==> src/rtl/uart_loopback_fifo_if.sv <==
// Handshake bundle between the uart_rx/uart_tx pair and the loopback FIFO.
// slave: seen from the FIFO; master: seen from the UART side / environment.
interface uart_loopback_fifo_if #(
  parameter int unsigned DEPTH = 16
);
  localparam int unsigned LW = $clog2(DEPTH) + 1;

  logic [7:0]    rx_d_i;
  logic          rx_done_i;
  logic [7:0]    tx_d_o;
  logic          tx_e_o;
  logic          tx_busy_i;
  logic [LW-1:0] level_o;
  logic          empty_o;
  logic          full_o;
  logic          overflow_o;
  logic          clr_overflow_i;

  modport slave (
    input  rx_d_i, rx_done_i, tx_busy_i, clr_overflow_i,
    output tx_d_o, tx_e_o, level_o, empty_o, full_o, overflow_o
  );

  modport master (
    output rx_d_i, rx_done_i, tx_busy_i, clr_overflow_i,
    input  tx_d_o, tx_e_o, level_o, empty_o, full_o, overflow_o
  );
endinterface

==> src/rtl/uart_loopback_fifo.sv <==
// Byte FIFO and transmit sequencer for the uart_rx -> uart_tx loopback path.
// Received bytes are queued on rx_done_i and drained into uart_tx with an
// enable/busy handshake; a launch not acknowledged by tx_busy_i within
// BUSY_TIMEOUT cycles is retried with the same byte.
// Optional feature: define UART_LB_CRLF_EN to append 0x0A after every 0x0D sent.
module uart_loopback_fifo #(
  parameter int unsigned DEPTH        = 16,
  parameter int unsigned BUSY_TIMEOUT = 64
) (
  input  logic               clk,
  input  logic               reset,
  uart_loopback_fifo_if.slave bus
);
  localparam int unsigned AW = $clog2(DEPTH);
  localparam int unsigned LW = AW + 1;
  localparam int unsigned CW = (BUSY_TIMEOUT > 2) ? $clog2(BUSY_TIMEOUT) : 1;

  typedef enum logic [1:0] {
    IDLE,
    LAUNCH,
    WAIT_BUSY,
    WAIT_DONE
  } state_t;

  state_t        state, state_next;
  logic [7:0]    mem [DEPTH];
  logic [AW-1:0] wr_ptr, rd_ptr;
  logic [LW-1:0] level, level_next;
  logic          empty_r, full_r, overflow;
  logic [7:0]    tx_d;
  logic          hold;
  logic [CW-1:0] cnt;
  logic          push, pop, drop;
  logic          load_head, retry;
`ifdef UART_LB_CRLF_EN
  logic          crlf_pend;
  logic          send_lf;
`endif

  // In LAUNCH the byte is popped unless it is a retry (or a generated LF)
  assign pop  = (state == LAUNCH) && !hold;
  assign push = bus.rx_done_i && (!full_r || pop);
  assign drop = bus.rx_done_i && !push;

  // Occupancy after this cycle's push/pop
  always_comb begin
    level_next = level;
    case ({push, pop})
      2'b10:   level_next = level + LW'(1);
      2'b01:   level_next = level - LW'(1);
      default: level_next = level;
    endcase
  end

  // Next-state logic for the transmit sequencer
  always_comb begin
    state_next = state;
    load_head  = 1'b0;
    retry      = 1'b0;
`ifdef UART_LB_CRLF_EN
    send_lf    = 1'b0;
`endif
    case (state)
      IDLE: begin
        if (!empty_r && !bus.tx_busy_i) begin
          state_next = LAUNCH;
          load_head  = 1'b1;
        end
      end
      LAUNCH: state_next = WAIT_BUSY;
      WAIT_BUSY: begin
        if (bus.tx_busy_i) begin
          state_next = WAIT_DONE;
        end else if (cnt == CW'(BUSY_TIMEOUT - 1)) begin
          state_next = LAUNCH;
          retry      = 1'b1;
        end
      end
      WAIT_DONE: begin
        if (!bus.tx_busy_i) begin
          state_next = IDLE;
`ifdef UART_LB_CRLF_EN
          if (crlf_pend) begin
            state_next = LAUNCH;
            send_lf    = 1'b1;
          end
`endif
        end
      end
      default: state_next = IDLE;
    endcase
  end

  // Sequencer state register and busy-timeout counter
  always_ff @(posedge clk) begin
    if (reset) begin
      state <= IDLE;
      cnt   <= '0;
    end else begin
      state <= state_next;
      cnt   <= (state == WAIT_BUSY) ? cnt + CW'(1) : '0;
    end
  end

  // FIFO storage; no reset needed, validity is tracked by the pointers
  always_ff @(posedge clk) begin
    if (push) mem[wr_ptr] <= bus.rx_d_i;
  end

  // Pointers, registered level/flags and sticky overflow
  always_ff @(posedge clk) begin
    if (reset) begin
      wr_ptr   <= '0;
      rd_ptr   <= '0;
      level    <= '0;
      empty_r  <= 1'b1;
      full_r   <= 1'b0;
      overflow <= 1'b0;
    end else begin
      if (push) wr_ptr <= wr_ptr + AW'(1);
      if (pop)  rd_ptr <= rd_ptr + AW'(1);
      level   <= level_next;
      empty_r <= (level_next == '0);
      full_r  <= (level_next == LW'(DEPTH));
      if (drop)                    overflow <= 1'b1;
      else if (bus.clr_overflow_i) overflow <= 1'b0;
    end
  end

  // Head byte is captured on the way into LAUNCH so tx_d_o is valid with tx_e_o;
  // the read pointer then advances at the end of LAUNCH (the pop).
  always_ff @(posedge clk) begin
    if (reset) begin
      tx_d <= '0;
      hold <= 1'b0;
    end else if (load_head) begin
      tx_d <= mem[rd_ptr];
      hold <= 1'b0;
    end else if (retry) begin
      hold <= 1'b1;
`ifdef UART_LB_CRLF_EN
    end else if (send_lf) begin
      tx_d <= 8'h0A;
      hold <= 1'b1;
`endif
    end
  end

`ifdef UART_LB_CRLF_EN
  // Remember a popped CR until its transfer completes
  always_ff @(posedge clk) begin
    if (reset)                    crlf_pend <= 1'b0;
    else if (pop && tx_d == 8'h0D) crlf_pend <= 1'b1;
    else if (send_lf)             crlf_pend <= 1'b0;
  end
`endif

  assign bus.tx_d_o     = tx_d;
  assign bus.tx_e_o     = (state == LAUNCH);
  assign bus.level_o    = level;
  assign bus.empty_o    = empty_r;
  assign bus.full_o     = full_r;
  assign bus.overflow_o = overflow;
endmodule
==> src/flat_wrapper.sv <==
// flat-port wrapper written by rule: the top's interface ports become plain ports
module uart_loopback_fifo_flat 
#(
  parameter int unsigned DEPTH        = 16,
  parameter int unsigned BUSY_TIMEOUT = 64
)
  (clk, reset, bus_rx_d_i, bus_rx_done_i, bus_tx_busy_i, bus_clr_overflow_i, bus_tx_d_o, bus_tx_e_o, bus_level_o, bus_empty_o, bus_full_o, bus_overflow_o);
  uart_loopback_fifo_if #(.DEPTH(DEPTH)) bus_i ();
  input  logic clk;
  input  logic reset;
  input wire logic [$bits(bus_i.rx_d_i)-1:0] bus_rx_d_i;
  input wire logic [$bits(bus_i.rx_done_i)-1:0] bus_rx_done_i;
  input wire logic [$bits(bus_i.tx_busy_i)-1:0] bus_tx_busy_i;
  input wire logic [$bits(bus_i.clr_overflow_i)-1:0] bus_clr_overflow_i;
  output wire logic [$bits(bus_i.tx_d_o)-1:0] bus_tx_d_o;
  output wire logic [$bits(bus_i.tx_e_o)-1:0] bus_tx_e_o;
  output wire logic [$bits(bus_i.level_o)-1:0] bus_level_o;
  output wire logic [$bits(bus_i.empty_o)-1:0] bus_empty_o;
  output wire logic [$bits(bus_i.full_o)-1:0] bus_full_o;
  output wire logic [$bits(bus_i.overflow_o)-1:0] bus_overflow_o;
  assign bus_i.rx_d_i = bus_rx_d_i;
  assign bus_i.rx_done_i = bus_rx_done_i;
  assign bus_i.tx_busy_i = bus_tx_busy_i;
  assign bus_i.clr_overflow_i = bus_clr_overflow_i;
  assign bus_tx_d_o = bus_i.tx_d_o;
  assign bus_tx_e_o = bus_i.tx_e_o;
  assign bus_level_o = bus_i.level_o;
  assign bus_empty_o = bus_i.empty_o;
  assign bus_full_o = bus_i.full_o;
  assign bus_overflow_o = bus_i.overflow_o;
  uart_loopback_fifo #(.DEPTH(DEPTH), .BUSY_TIMEOUT(BUSY_TIMEOUT)) u_core (.clk(clk), .reset(reset), .bus(bus_i));
endmodule
==> config.mk <==
export PLATFORM = asap7
export DESIGN_NAME = uart_loopback_fifo_flat
export DESIGN_NICKNAME = d
export VERILOG_FILES = /design/src/rtl/uart_loopback_fifo_if.sv /design/src/rtl/uart_loopback_fifo.sv /design/src/flat_wrapper.sv
export SDC_FILE = /design/constraint.sdc
export NUM_CORES = 1
export LEC_CHECK = 0
export BUFFER_PORTS_ARGS = -buffer_cell BUFx2_ASAP7_75t_R
export CORE_MARGIN = 1
export CORE_UTILIZATION = 57
export CORNER = TC
export DETAILED_ROUTE_END_ITERATION = 16
export PLACE_DENSITY = 0.76
export SLEW_MARGIN = 20
export SYNTH_ARGS = -nofsm -noshare
export SYNTH_HDL_FRONTEND = slang
export SYNTH_SLANG_ARGS = --single-unit
==> constraint.sdc <==
# times in ps, capacitances in fF
create_clock -name clk -period 500 [get_ports clk]
set_clock_uncertainty 15 [all_clocks]
set_input_delay 75 -clock clk [delete_from_list [all_inputs] [get_ports clk]]
set_output_delay 75 -clock clk [all_outputs]
set_load 1 [all_outputs]
== Yosys cells after proc, flatten, opt, wreduce, memory -nomap -nowiden ==
Memory sizes are Yosys's and may differ from the RTL's. A register that Yosys moved wholly into a read port is not among the register bits.
Index checks and enable logic that the tools add are counted.
Word-level totals
  register bits: 25
  RAM bits: 128
  bits of input ports: 13
  output and inout bits: 17
  word-level logic and storage cells: 57
  memories kept: 1
Memories
  u_core.mem: words 16, width 8, read ports 1, clocked after memory_dff 1, wr ports 1, RTL line uart_loopback_fifo.sv:26  | logic [7:0] mem [DEPTH];
Cells by class
  add/sub/neg operators: 5
  equality and inequality tests: 10
  muxes and demuxes: 15
  bitwise operators: 1
  reductions and logical operators: 16
Operators with widths (number)
  $pmux 5 s2: 1
  $mux 1: 9
  $add 4x1->4 const B: 2
  $mux 2: 4
  $pmux 2 s4: 1
  $add 6x1->6 const B: 1
  $eq 2x2->1 const B: 3
  $eq 6x6->1 const B: 1
  $add 5x1->5 const B: 1
  $eq 5x5->1 const B: 1
  $logic_not 1->1: 5
  $logic_not 5->1: 1
  $sub 5x1->5 const B: 1
  $eq 2x1->1 const B: 2
  $logic_and 1x1->1: 4
  $reduce_or 2->1: 2
  $ne 3x2->1 const B: 1
  $reduce_and 3->1: 1
  $logic_not 2->1: 1
  $ne 2x1->1 const B: 1
  $ne 2x2->1 const B: 1
  $reduce_bool 2->1: 1
  $logic_or 1x1->1: 1
  $not 1->1: 1

== Depth between registers and ports, before layout ==
Gate-level depths: netlist of run 1.
  depth in word-level cells: 7
  depth in mapped cells: 9
  depth with buffers taken out: 9

== Worst setup path after synthesis of run 1 ==
OpenSTA, ideal clock, no wires.
  path kind: reg-to-reg
  from: reg u_core.state[1]
  to: reg u_core.full_r, in the netlist u_core.bus.full_o
  library setup time: 20.2 ps
  arrival time: 342.4 ps
  required time: 464.8 ps
  setup slack: 122.5 ps
  cell stages (with the launch flop): 10
  buffers on the path: 0
  period minus slack after synthesis: 377.5 ps
  cell sequence: DFFHQNx1 INVx4 OR4x1 INVx2 FAx1 XOR2x2 AND5x1 AO22x1 OA22x2 OA211x2
On the way
  longest elaborated chain between the ends: 7
  elaborated cells on any way between the ends: 8
  classes of those cells: eq/ne (4); mux (1); reduce/logical (3)
RTL lines
  start, declared: RTL line uart_loopback_fifo.sv:25  | state_t state, state_next;
  start signal, assigned: RTL line uart_loopback_fifo.sv:100  | state <= state_next;
  $eq 2x1->1 *: RTL line uart_loopback_fifo.sv:41  | assign pop = (state == LAUNCH) && !hold;
  $logic_and 1x1->1 *: RTL line uart_loopback_fifo.sv:41
  $logic_or 1x1->1: RTL line uart_loopback_fifo.sv:42  | assign push = bus.rx_done_i && (!full_r || pop);
  $logic_and 1x1->1: RTL line uart_loopback_fifo.sv:42
  $eq 2x1->1 / $eq 2x2->1 (equally long branches): RTL line uart_loopback_fifo.sv:48  | case ({push, pop})
  $pmux 5 s2 *: RTL line uart_loopback_fifo.sv:48
  $eq 5x5->1 *: RTL line uart_loopback_fifo.sv:124  | full_r <= (level_next == LW'(DEPTH));
  end signal, assigned: RTL line uart_loopback_fifo.sv:124
  end, declared: RTL line uart_loopback_fifo.sv:29  | logic empty_r, full_r, overflow;
Every way passes the cells marked *; elsewhere a longest branch is shown, timed or not.
A chain may end at the register's enable or synchronous reset.

== Final worst setup path of run 1 ==
Same ends and word-level chain as after synthesis.

==> results_dict.tcl, run 1 <==
set metrics [dict create \
    hold_buffers 0 \
    die-width_um 16.13 \
    ctsHtreeMaxLevel 4 \
    cpLargestDelayFamily "simple AND/OR/NAND/NOR gates" \
    ys_types 34 \
    hold-worst-slack_ps 15.16 \
    row_count 52 \
    fin_setup_tns_ps 0 \
    cpPeakStageDelay_ps 78 \
    yosysSeqAreaShare_pct 41.28 \
    crit_path_end_kind "flip-flop" \
    routabilityCongestion 0.5861 \
    vias 7541 \
    worstPathCellList "INVx4 -> OR4x1 -> INVx2 -> FAx1 -> XOR2x2 -> AND5x1 -> AO22x1 -> OA22x2 -> OA211x2" \
    post-cts-setup-buffers 0 \
    r2r_setup_slack_ps 109 \
    vdd_ir_drop_max_uv 3067 \
    power_density_nw_per_um2 8752 \
    worstPathMaxFanout 8 \
    die_h_um 16.13 \
    cts.sinks 161 \
    vias_per_cell 7.648 \
    num-nets-final 883 \
    io_buffer_count 29 \
    period_share_pct 78.18 \
    insertion_delay_ps 85 \
    fin_crit_ps 390.9 \
    cp.arrival_ps 449 \
    synth_warnings 1 \
    cts_resized 0 \
    max-cap-violations 0 \
    crit_path_start_kind "flip-flop" \
    area_delta_synth_final_pct 3.423 \
    maxSlewHeadroom_pct 48.34 \
    wl_m4_um 185 \
    wl_m2_um 812 \
    postSynthCellCount 893 \
    slowest_stage "DFFHQNx1" \
    synthesis.area_um2 113.7 \
    cts_root_buf "BUFx4" \
    grt_pass1_wl_um 3305 \
    place_area_um2 112.7 \
    outcome "complete, no violations" \
    hp-class "input pin to flip-flop" \
    grt_max_degree 54 \
    crit_buf_inv 2 \
    cts_buffer_depth 2 \
    core-area_um2 197.9 \
    hold_viol_final 0 \
    fmaxAchievable_ghz 2.558 \
    first_global_vias 6877 \
    hpwl_um 1330 \
    m3_length_um 1018 \
    grt_usage_pct 9.747 \
    ys_seq_elements 161 \
    final_layout_size_suffix_gt1_share_pct 33.79 \
    critical_path_class "flip-flop to flip-flop" \
    finish.utilization_pct 59.44 \
    slew_viol_final 0 \
    route.detailed.drc 0 \
    globalRoute.totalOverflow 0 \
    wire_per_inst_um 2.080 \
    finalSetupViolations 0 \
    antenna_cells 0 \
    final_common_cell "NAND2x1" \
    cts_tree "built" \
    drtIter0Drc 129 \
    clk_pin_slew_ps 15 \
    rsz0062_at_grt "no" \
    syn_area_per_cell_um2 0.1274 \
    leakage_nw 100.9 \
    mostFrequentLayoutCells "203 x NAND2x1, 159 x DFFHQNx1, 131 x OA21x2" \
    ios 30 \
    synth_fp_nets 907 \
    worst_pin_slew_ps 165.3 \
    numCtsBuffers 17 \
    drt_first_pass_iters 4 \
    dieArea_um2 260.0 \
    drt-total-wl_um 2051 \
    num-fill-cells 989 \
    start_util_pct 57.47 \
    post-route-cell-area_um2 117.6 \
    required_ps 558 \
    drtAntennaViolNets 0 \
]
-- cell usage after synthesis (all sizes together) --
library cell,instances,area (µm²)
NOR3,3,0.4811
AO21,3,0.2624
OA21,131,13.37
AO31,1,0.2333
AND4,11,1.123
AOI221,1,0.2041
AND5,2,0.2333
OA211,71,8.281
OR4,15,1.531
NOR2,9,0.7873
BUF,77,6.736
OA31,2,0.4374
AO22,1,0.1312
NAND2,203,17.76
AO32,3,0.3499
DFFHQN,161,46.95
AO221,6,0.8748
XOR2,2,0.3208
AND2,11,0.9623
OA22,1,0.1458
OAI21,5,0.5832
AOI211,1,0.1750
AND3,18,1.575
OR2,2,0.1750
FA,1,0.2041
OR3,38,3.324
OR5,10,1.166
XNOR2,6,0.9623
INV,98,4.389
-- path summary, 6_finish.rpt --
path / from / to / cells past startpoint
worst min register to register: u_core.mem[3][6] / u_core.mem[3][6] / 2
worst max-delay path: u_core.state[1] / u_core.bus.full_o / 9
worst max register to register: u_core.state[1] / u_core.bus.full_o / 9
worst min-delay path: reset / u_core.bus.empty_o / 2
-- layout make-up --
type	count	area, µm²	area share [%]
multi-input cells	557	55.65	47.32
inverters	98	4.389	3.731
flip-flops and latches	161	46.99	39.95
clock buffers	29	4.724	4.016
repair buffers	34	2.610	2.219
clock inverters	3	0.2187	0.1859
well taps	104	3.033	2.578
-- state kept, by name (all words and copies together), names as in the netlist --
| signal | cells |
|---|---|
| u_core.bus.tx_d_o | 8 |
| u_core.bus.empty_o | 1 |
| u_core.mem | 128 |
| u_core.hold | 1 |
| u_core.rd_ptr | 4 |
| u_core.cnt | 6 |
| u_core.bus.overflow_o | 1 |
| u_core.wr_ptr | 4 |
| u_core.bus.full_o | 1 |
| u_core.bus.level_o | 5 |
| u_core.state | 2 |
-- logic make-up after synthesis --
logic type	share of synthesized area [%]
and+or+nand+nor	25.60
AOI/OAI and AO/OA	22.03
buffers and inverters	9.782
DFF	41.28
xor gates and xnor gates	1.128
adders and majority gates	0.1795
-- routing by layer --
layer | vias to the layer above | part of all wire (%) | track usage, %
M1 | 2935 | - | -
M2 | 4188 | 40 | 22.36
M3 | 380 | 50 | 20.09
M4 | 36 | 9.0 | 2.535
M5 | 2 | 1.7 | 2.306
M6 | 0 | 0.049 | 0
M7 | - | 0 | 0
-- worst reg2reg max path: cells and delay by family, from the launching register on --
family                     cells  stage delay, ps
buffers and inverters          2              42
and+or+nand+nor                2              85
xor gates and xnor gates       1              48
adders and majority gates      1              40
DFF                            1              78
AOI/OAI and AO/OA              3              74
-- stage by stage --
| stage | power [mW] | cells | worst slack [ps] |
|---|---|---|---|
| floorplan | 0.6919 | 893 | 122.5 |
| global placement | 0.7118 | 954 | 103.1 |
| detailed placement | 0.7153 | 954 | 97.40 |
| CTS | 1.032 | 986 | 110.0 |
| global route | 1.057 | 986 | 96.34 |
| finish | 1.029 | 986 | 109.1 |
-- report_power, final --
group / internal, mW / total [mW] / switching, mW / leakage (nW)
Combinational: 0.121 / 0.206 / 0.0846 / 57.7
Sequential: 0.457 / 0.500 / 0.0425 / 36.3
Clock: 0.187 / 0.324 / 0.136 / 6.93
(Power assumes the default switching activity.)
==> run 2: changes to the inputs <==
Settings changed: ABC_AREA set to 1.
Clock period 500 ps to 380 ps, I/O delays scaled along.
==> run 2 against run 1 <==
Register-to-register slack worse by 81 ps; first-iteration DRC count grew 28%; synthesized area fell by 2.2%; die area down 1.9%; design area increased by 0.14%; cell count down 4.2%; global-route usage grew 0.33 points; combinational power grew 130%; sequential cell count did not move; via count fell by 6.0%; wire length rose by 0.63%; sequential share of layout area is 0.091 points lower.
==> results_dict.tcl, run 2 <==
set metrics [dict create \
    outcome "complete, no violations" \
    route.detailed.drc 0 \
    cts_root_buf "BUFx4" \
    synth_top_area_share_pct 42.21 \
    synth_top_cells_by_count "162 x OA21x2, 161 x DFFHQNx1, 113 x NAND2x1" \
    drt_first_pass_iters 3 \
    synth_fp_nets 833 \
    vias 7086 \
    finish.utilization_pct 61.39 \
    wire_per_inst_um 2.184 \
    p_switching_mw 0.4932 \
    swShare_pct 29.37 \
    yosysMostFrequentCell "OA21x2" \
    insertion_delay_ps 90 \
    r2r_setup_slack_ps 28 \
    synth_warnings 1 \
    vdd_ir_drop_max_uv 4850 \
    clk_pin_slew_ps 16 \
    mostFrequentLayoutCells "162 x OA21x2, 161 x DFFHQNx1, 113 x NAND2x1" \
    ctsHtreeMaxLevel 4 \
    grt_pass1_wl_um 3323 \
    num-fill-cells 955 \
    power_density_nw_per_um2 14260 \
    largest_reg_flops 128 \
    clkPwrFrac_pct 29.6 \
    dieArea_um2 255.0 \
    fin_crit_ps 352.3 \
    seqPwrFrac_pct 41.8 \
    synthesis.area_um2 111.2 \
    p_int_mw 1.186 \
    max-cap-violations 0 \
    worst_pin_slew_ps 135.1 \
    p_comb_share_pct 28.6 \
    fin_setup_tns_ps 0 \
    async_flop_share_pct 0 \
    leakage_nw 116.3 \
    yosysSeqAreaShare_pct 42.21 \
    area_delta_synth_final_pct 5.885 \
    grt_usage_pct 10.07 \
    drtAntennaViolNets 0 \
    final_layout_size_suffix_gt1_share_pct 36.18 \
    cts_buffer_depth 2 \
    hp-class "input pin to flip-flop" \
    post-cts-setup-buffers 0 \
    globalRoute.totalOverflow 0 \
    ios 30 \
    synth_area_leaders "DFFHQNx1 42%, OA21x2 15%, NAND2x1 8.9%" \
    num-nets-final 845 \
    numCtsBuffers 17 \
    rsz0062_at_grt "no" \
    slew_viol_final 0 \
    hold_viol_final 0 \
    ys_types 36 \
    syn_area_per_cell_um2 0.1358 \
    crit_path_end_kind "flip-flop" \
    start_util_pct 57.98 \
    period_share_pct 92.71 \
    hold-worst-slack_ps 1.835 \
    routabilityCongestion 0.5615 \
    synth_top_flop_cell "DFFHQNx1" \
    cp.arrival_ps 409 \
    cts_tree "built" \
    row_count 51 \
    fmaxAchievable_ghz 2.838 \
    die-width_um 15.97 \
    crit_path_start_kind "flip-flop" \
    vias_per_cell 7.498 \
    postSynthCellCount 819 \
    synth_top_area_cell "DFFHQNx1" \
    grt_max_degree 46 \
    required_ps 437 \
    regMostFlops "u_core.mem" \
    drtIter0Drc 165 \
    die_h_um 15.97 \
    first_global_vias 6533 \
    hpwl_um 1376 \
    core-area_um2 191.8 \
    finalSetupViolations 0 \
    ys_seq_elements 161 \
    io_buffer_count 29 \
    maxSlewHeadroom_pct 57.79 \
    cts.sinks 161 \
    antenna_cells 0 \
    worstPathMaxFanout 8 \
    final_common_cell "OA21x2" \
    critical_path_class "flip-flop to flip-flop" \
    drt-total-wl_um 2064 \
]
## run 2: changes by cell type after synthesis, moves of 15 or more
cell / change
AOI21x1: +20
OA21x2: +31
NAND2x2: +27
OA211x2: -53
OR3x1: -26
NOR2x1: +31
BUFx3: -19
NAND2x1: -90
INVx1: -49
OR4x1: -15
AO21x1: +101
## run 2: power groups by stage
stage               Combinational (mW)  Sequential (mW)  Clock, mW
floorplan                        0.420            0.710          0
global placement                 0.473            0.717          0
detailed placement               0.478            0.718          0
CTS                              0.480            0.702      0.500
global route                     0.506            0.706      0.513
finish                           0.480            0.702      0.497
## run 2: final cells by class
class	count	area [µm²]	area share, %
Clock buffer	27	5.584	4.741
Multi-Input combinational cell	556	56.07	47.61
Tap cell	102	2.974	2.525
Timing Repair Buffer	46	3.601	3.058
Inverter	49	2.274	1.931
Sequential cell	161	46.95	39.86
Clock inverter	4	0.3208	0.2723
## run 2: layer usage
metal  wire, µm  global-route usage, %  vias to the layer above
M7            0                      0                        -
M6            0                      0                        0
M5           35                  2.245                        0
M4          200                  2.631                       39
M3         1007                  19.95                      383
M2          820                  24.20                     3881
M1            -                      -                     2783
## run 2: worst max-delay path, cell delays in order, from the launching register on
cell and delay [ps]:
DFFHQNx1 74, NAND3x2 46, NOR2x2 23, FAx1 36
INVx1 29, AO32x1 44, INVx1 14, AOI21x1 11
OAI21x1 23, NOR3x1 16
## run 2: final timing paths
kind	from	end	depth (start not counted)
setup / recovery	u_core.state[1]	u_core.bus.full_o	9
hold / removal	bus_rx_d_i[7]	u_core.mem[11][7]	2
setup reg to reg	u_core.state[1]	u_core.bus.full_o	9
hold reg to reg	u_core.bus.level_o[4]	u_core.bus.empty_o	2
## run 2: what timing repair did
item	CTS	global route
hold buffers	2	2
endpoints found under the hold margin	1	1
gates resized for setup	0	0
## run 2: through the flow
stage | area (µm²) | instances | total power [mW] | worst slack, ps
after CTS | 117.6 | 943 | 1.682 | 35.80
after floorplan | 111.2 | 819 | 1.130 | 46.30
final | 117.8 | 945 | 1.679 | 27.69
after global routing | 117.8 | 945 | 1.725 | 10.76
after detailed placement | 111.6 | 910 | 1.196 | 42.41
after global placement | 111.6 | 910 | 1.191 | 45.82
## run 2: logic make-up after synthesis
group                    count (synthesis)  synth area share (%)
flip-flops                             161                 42.21
AO/OA/AOI/OAI                          323                 29.40
AND/OR/NAND/NOR                        229                 20.38
adder cells (fa/ha/maj)                  1                0.1835
buffers and inverters                  102                 7.380
XOR/XNOR                                 3                0.4457
==> run 3: changes to the inputs <==
Settings changed: RECOVER_POWER set to 50, SLEW_MARGIN 20 to unset.
==> run 3 against run 2 <==
Worst hold slack gained 0.65 ps; utilization shrank 0.14 points; first-iteration DRC count shrank 13%; wire length is the same; sequential power is essentially flat; design area shrank 0.22%; die area is the same; global-route usage is the same; critical path type unchanged; clock power is essentially flat; total power shrank 0.22%; via count shrank 0.27%; critical path depth is the same.
==> results_dict.tcl, run 3 (synthesized netlist as in run 2, its figures left out) <==
set metrics [dict create \
    crit_buf_inv 2 \
    grt_usage_pct 10.07 \
    cts_buffer_depth 2 \
    worstPathMaxFanout 8 \
    drt_first_pass_iters 4 \
    num-fill-cells 960 \
    mostFrequentLayoutCells "162 x OA21x2, 161 x DFFHQNx1, 114 x NAND2x1" \
    multi_input_area_um2 55.89 \
    first_global_vias 6533 \
    hp-class "input pin to flip-flop" \
    drt-total-wl_um 2064 \
    vias 7067 \
    max-cap-violations 0 \
    routabilityCongestion 0.5615 \
    cts_tree "built" \
    worstPathCellList "NAND3x2 -> NOR2x1 -> FAx1 -> INVx1 -> AO32x1 -> INVx1 -> AOI21x1 -> OAI21x1 -> NOR3x1" \
    worst_pin_slew_ps 133.3 \
    final_common_cell "OA21x2" \
    fin_setup_tns_ps 0 \
    die_h_um 15.97 \
    cpLargestDelayFamily "simple AND/OR/NAND/NOR gates" \
    antenna_cells 0 \
    grt_pass1_wl_um 3323 \
    place_ws_ps 42.41 \
    crit_path_start_kind "flip-flop" \
    maxSlewHeadroom_pct 58.36 \
    wire_per_inst_um 2.184 \
    slew_viol_final 0 \
    period_share_pct 93.56 \
    die-width_um 15.97 \
    swShare_pct 29.33 \
    drtAntennaViolNets 0 \
    place_area_um2 111.6 \
    clkPwrFrac_pct 29.7 \
    wl_m4_um 215 \
    grt_max_degree 46 \
    io_buffer_count 29 \
    crit_path_end_kind "flip-flop" \
    hold_viol_final 0 \
    rsz0062_at_grt "no" \
    clk_pin_slew_ps 16 \
    cpPeakStageDelay_ps 71 \
    leakage_nw 115.8 \
    p_int_mw 1.184 \
    required_ps 437 \
    route.detailed.drc 0 \
    path_common_cell "INVx1" \
    num-nets-final 845 \
    largest_reg_flops 128 \
    vdd_ir_drop_max_uv 4859 \
    fin_crit_ps 355.5 \
    outcome "complete, no violations" \
    cts.sinks 161 \
    ctsHtreeMaxLevel 4 \
    m3_length_um 1010 \
    slowest_stage "DFFHQNx1" \
    insertion_delay_ps 90 \
    drtIter0Drc 144 \
    seqPwrFrac_pct 41.9 \
    core-area_um2 191.8 \
    worst_slack_ps 24.46 \
    start_util_pct 57.98 \
    globalRoute.totalOverflow 0 \
    row_count 51 \
    critical_path_class "flip-flop to flip-flop" \
    p_comb_share_pct 28.4 \
    seq_area_um2 46.95 \
    numCtsBuffers 17 \
    final_layout_size_suffix_gt1_share_pct 35.71 \
    finalSetupViolations 0 \
    hpwl_um 1376 \
    dieArea_um2 255.0 \
    regMostFlops "u_core.mem" \
    post-route-cell-area_um2 117.5 \
    p_switching_mw 0.4914 \
    power_density_nw_per_um2 14260 \
    cp.arrival_ps 412 \
    vias_per_cell 7.478 \
    cts_root_buf "BUFx4" \
    cts_resized 0 \
    wl_m2_um 805 \
    area_delta_synth_final_pct 5.650 \
    ios 30 \
    fmaxAchievable_ghz 2.813 \
]
## run 3: cell count changes in the layout (fill, tap and decap cells not counted)
cell | previous run | this run
BUFx2 | 35 | 39
BUFx3 | 12 | 8
AND2x2 | 8 | 9
AND2x4 | 1 | 0
AO21x1 | 104 | 105
AO21x2 | 1 | 0
INVx1 | 46 | 47
INVx2 | 1 | 0
NAND2x1 | 113 | 114
NAND2x2 | 27 | 26
NOR2x1 | 40 | 41
NOR2x2 | 1 | 0
## run 3: power by group through the flow
| stage | Sequential (mW) | Combinational (mW) | Clock (mW) |
|---|---|---|---|
| 2_1_floorplan | 0.710 | 0.420 | 0 |
| 3_3_place_gp | 0.717 | 0.473 | 0 |
| 3_5_place_dp | 0.718 | 0.478 | 0 |
| 4_1_cts | 0.702 | 0.480 | 0.500 |
| 5_1_grt | 0.706 | 0.502 | 0.513 |
| 6_report | 0.701 | 0.476 | 0.498 |
## run 3: area by class of cell
class | instances | share of cell area [%]
Timing Repair Buffer | 46 | 3.015
Inverter | 49 | 1.923
Tap cell | 102 | 2.531
Sequential cell | 161 | 39.95
Multi-Input combinational cell | 556 | 47.56
Clock buffer | 27 | 4.752
Clock inverter | 4 | 0.2730
## run 3: path summary, 6_finish.rpt
kind,start,endpoint,slack [ps],cells past startpoint
worst max-delay path,u_core.state[1],u_core.bus.full_o,24,9
worst min-delay path,bus_rx_d_i[7],u_core.mem[11][7],2,2
worst max register to register,u_core.state[1],u_core.bus.full_o,24,9
worst min register to register,u_core.bus.level_o[4],u_core.bus.empty_o,44,2
## run 3: repair_timing
item,4_1_cts,5_1_grt
setup buffers,0,0
endpoints found under the hold margin,1,1
hold buffers,2,2
## run 3: stage by stage
stage	utilization (%)	instances	power (mW)	hold slack, ps
finish	61.26	945	1.675	2.488
global route	61.26	945	1.721	0.09931
CTS	61.32	943	1.682	1.423
detailed placement	58.16	910	1.196	49.39
global placement	58.16	910	1.191	49.47
floorplan	-	819	1.130	48.02
## run 3: routing by layer
metal | track usage (%) | part of all wire, %
M4 | 2.631 | 10
M3 | 19.95 | 49
M5 | 2.245 | 1.6
M6 | 0 | 0
M2 | 24.20 | 39
M7 | 0 | 0
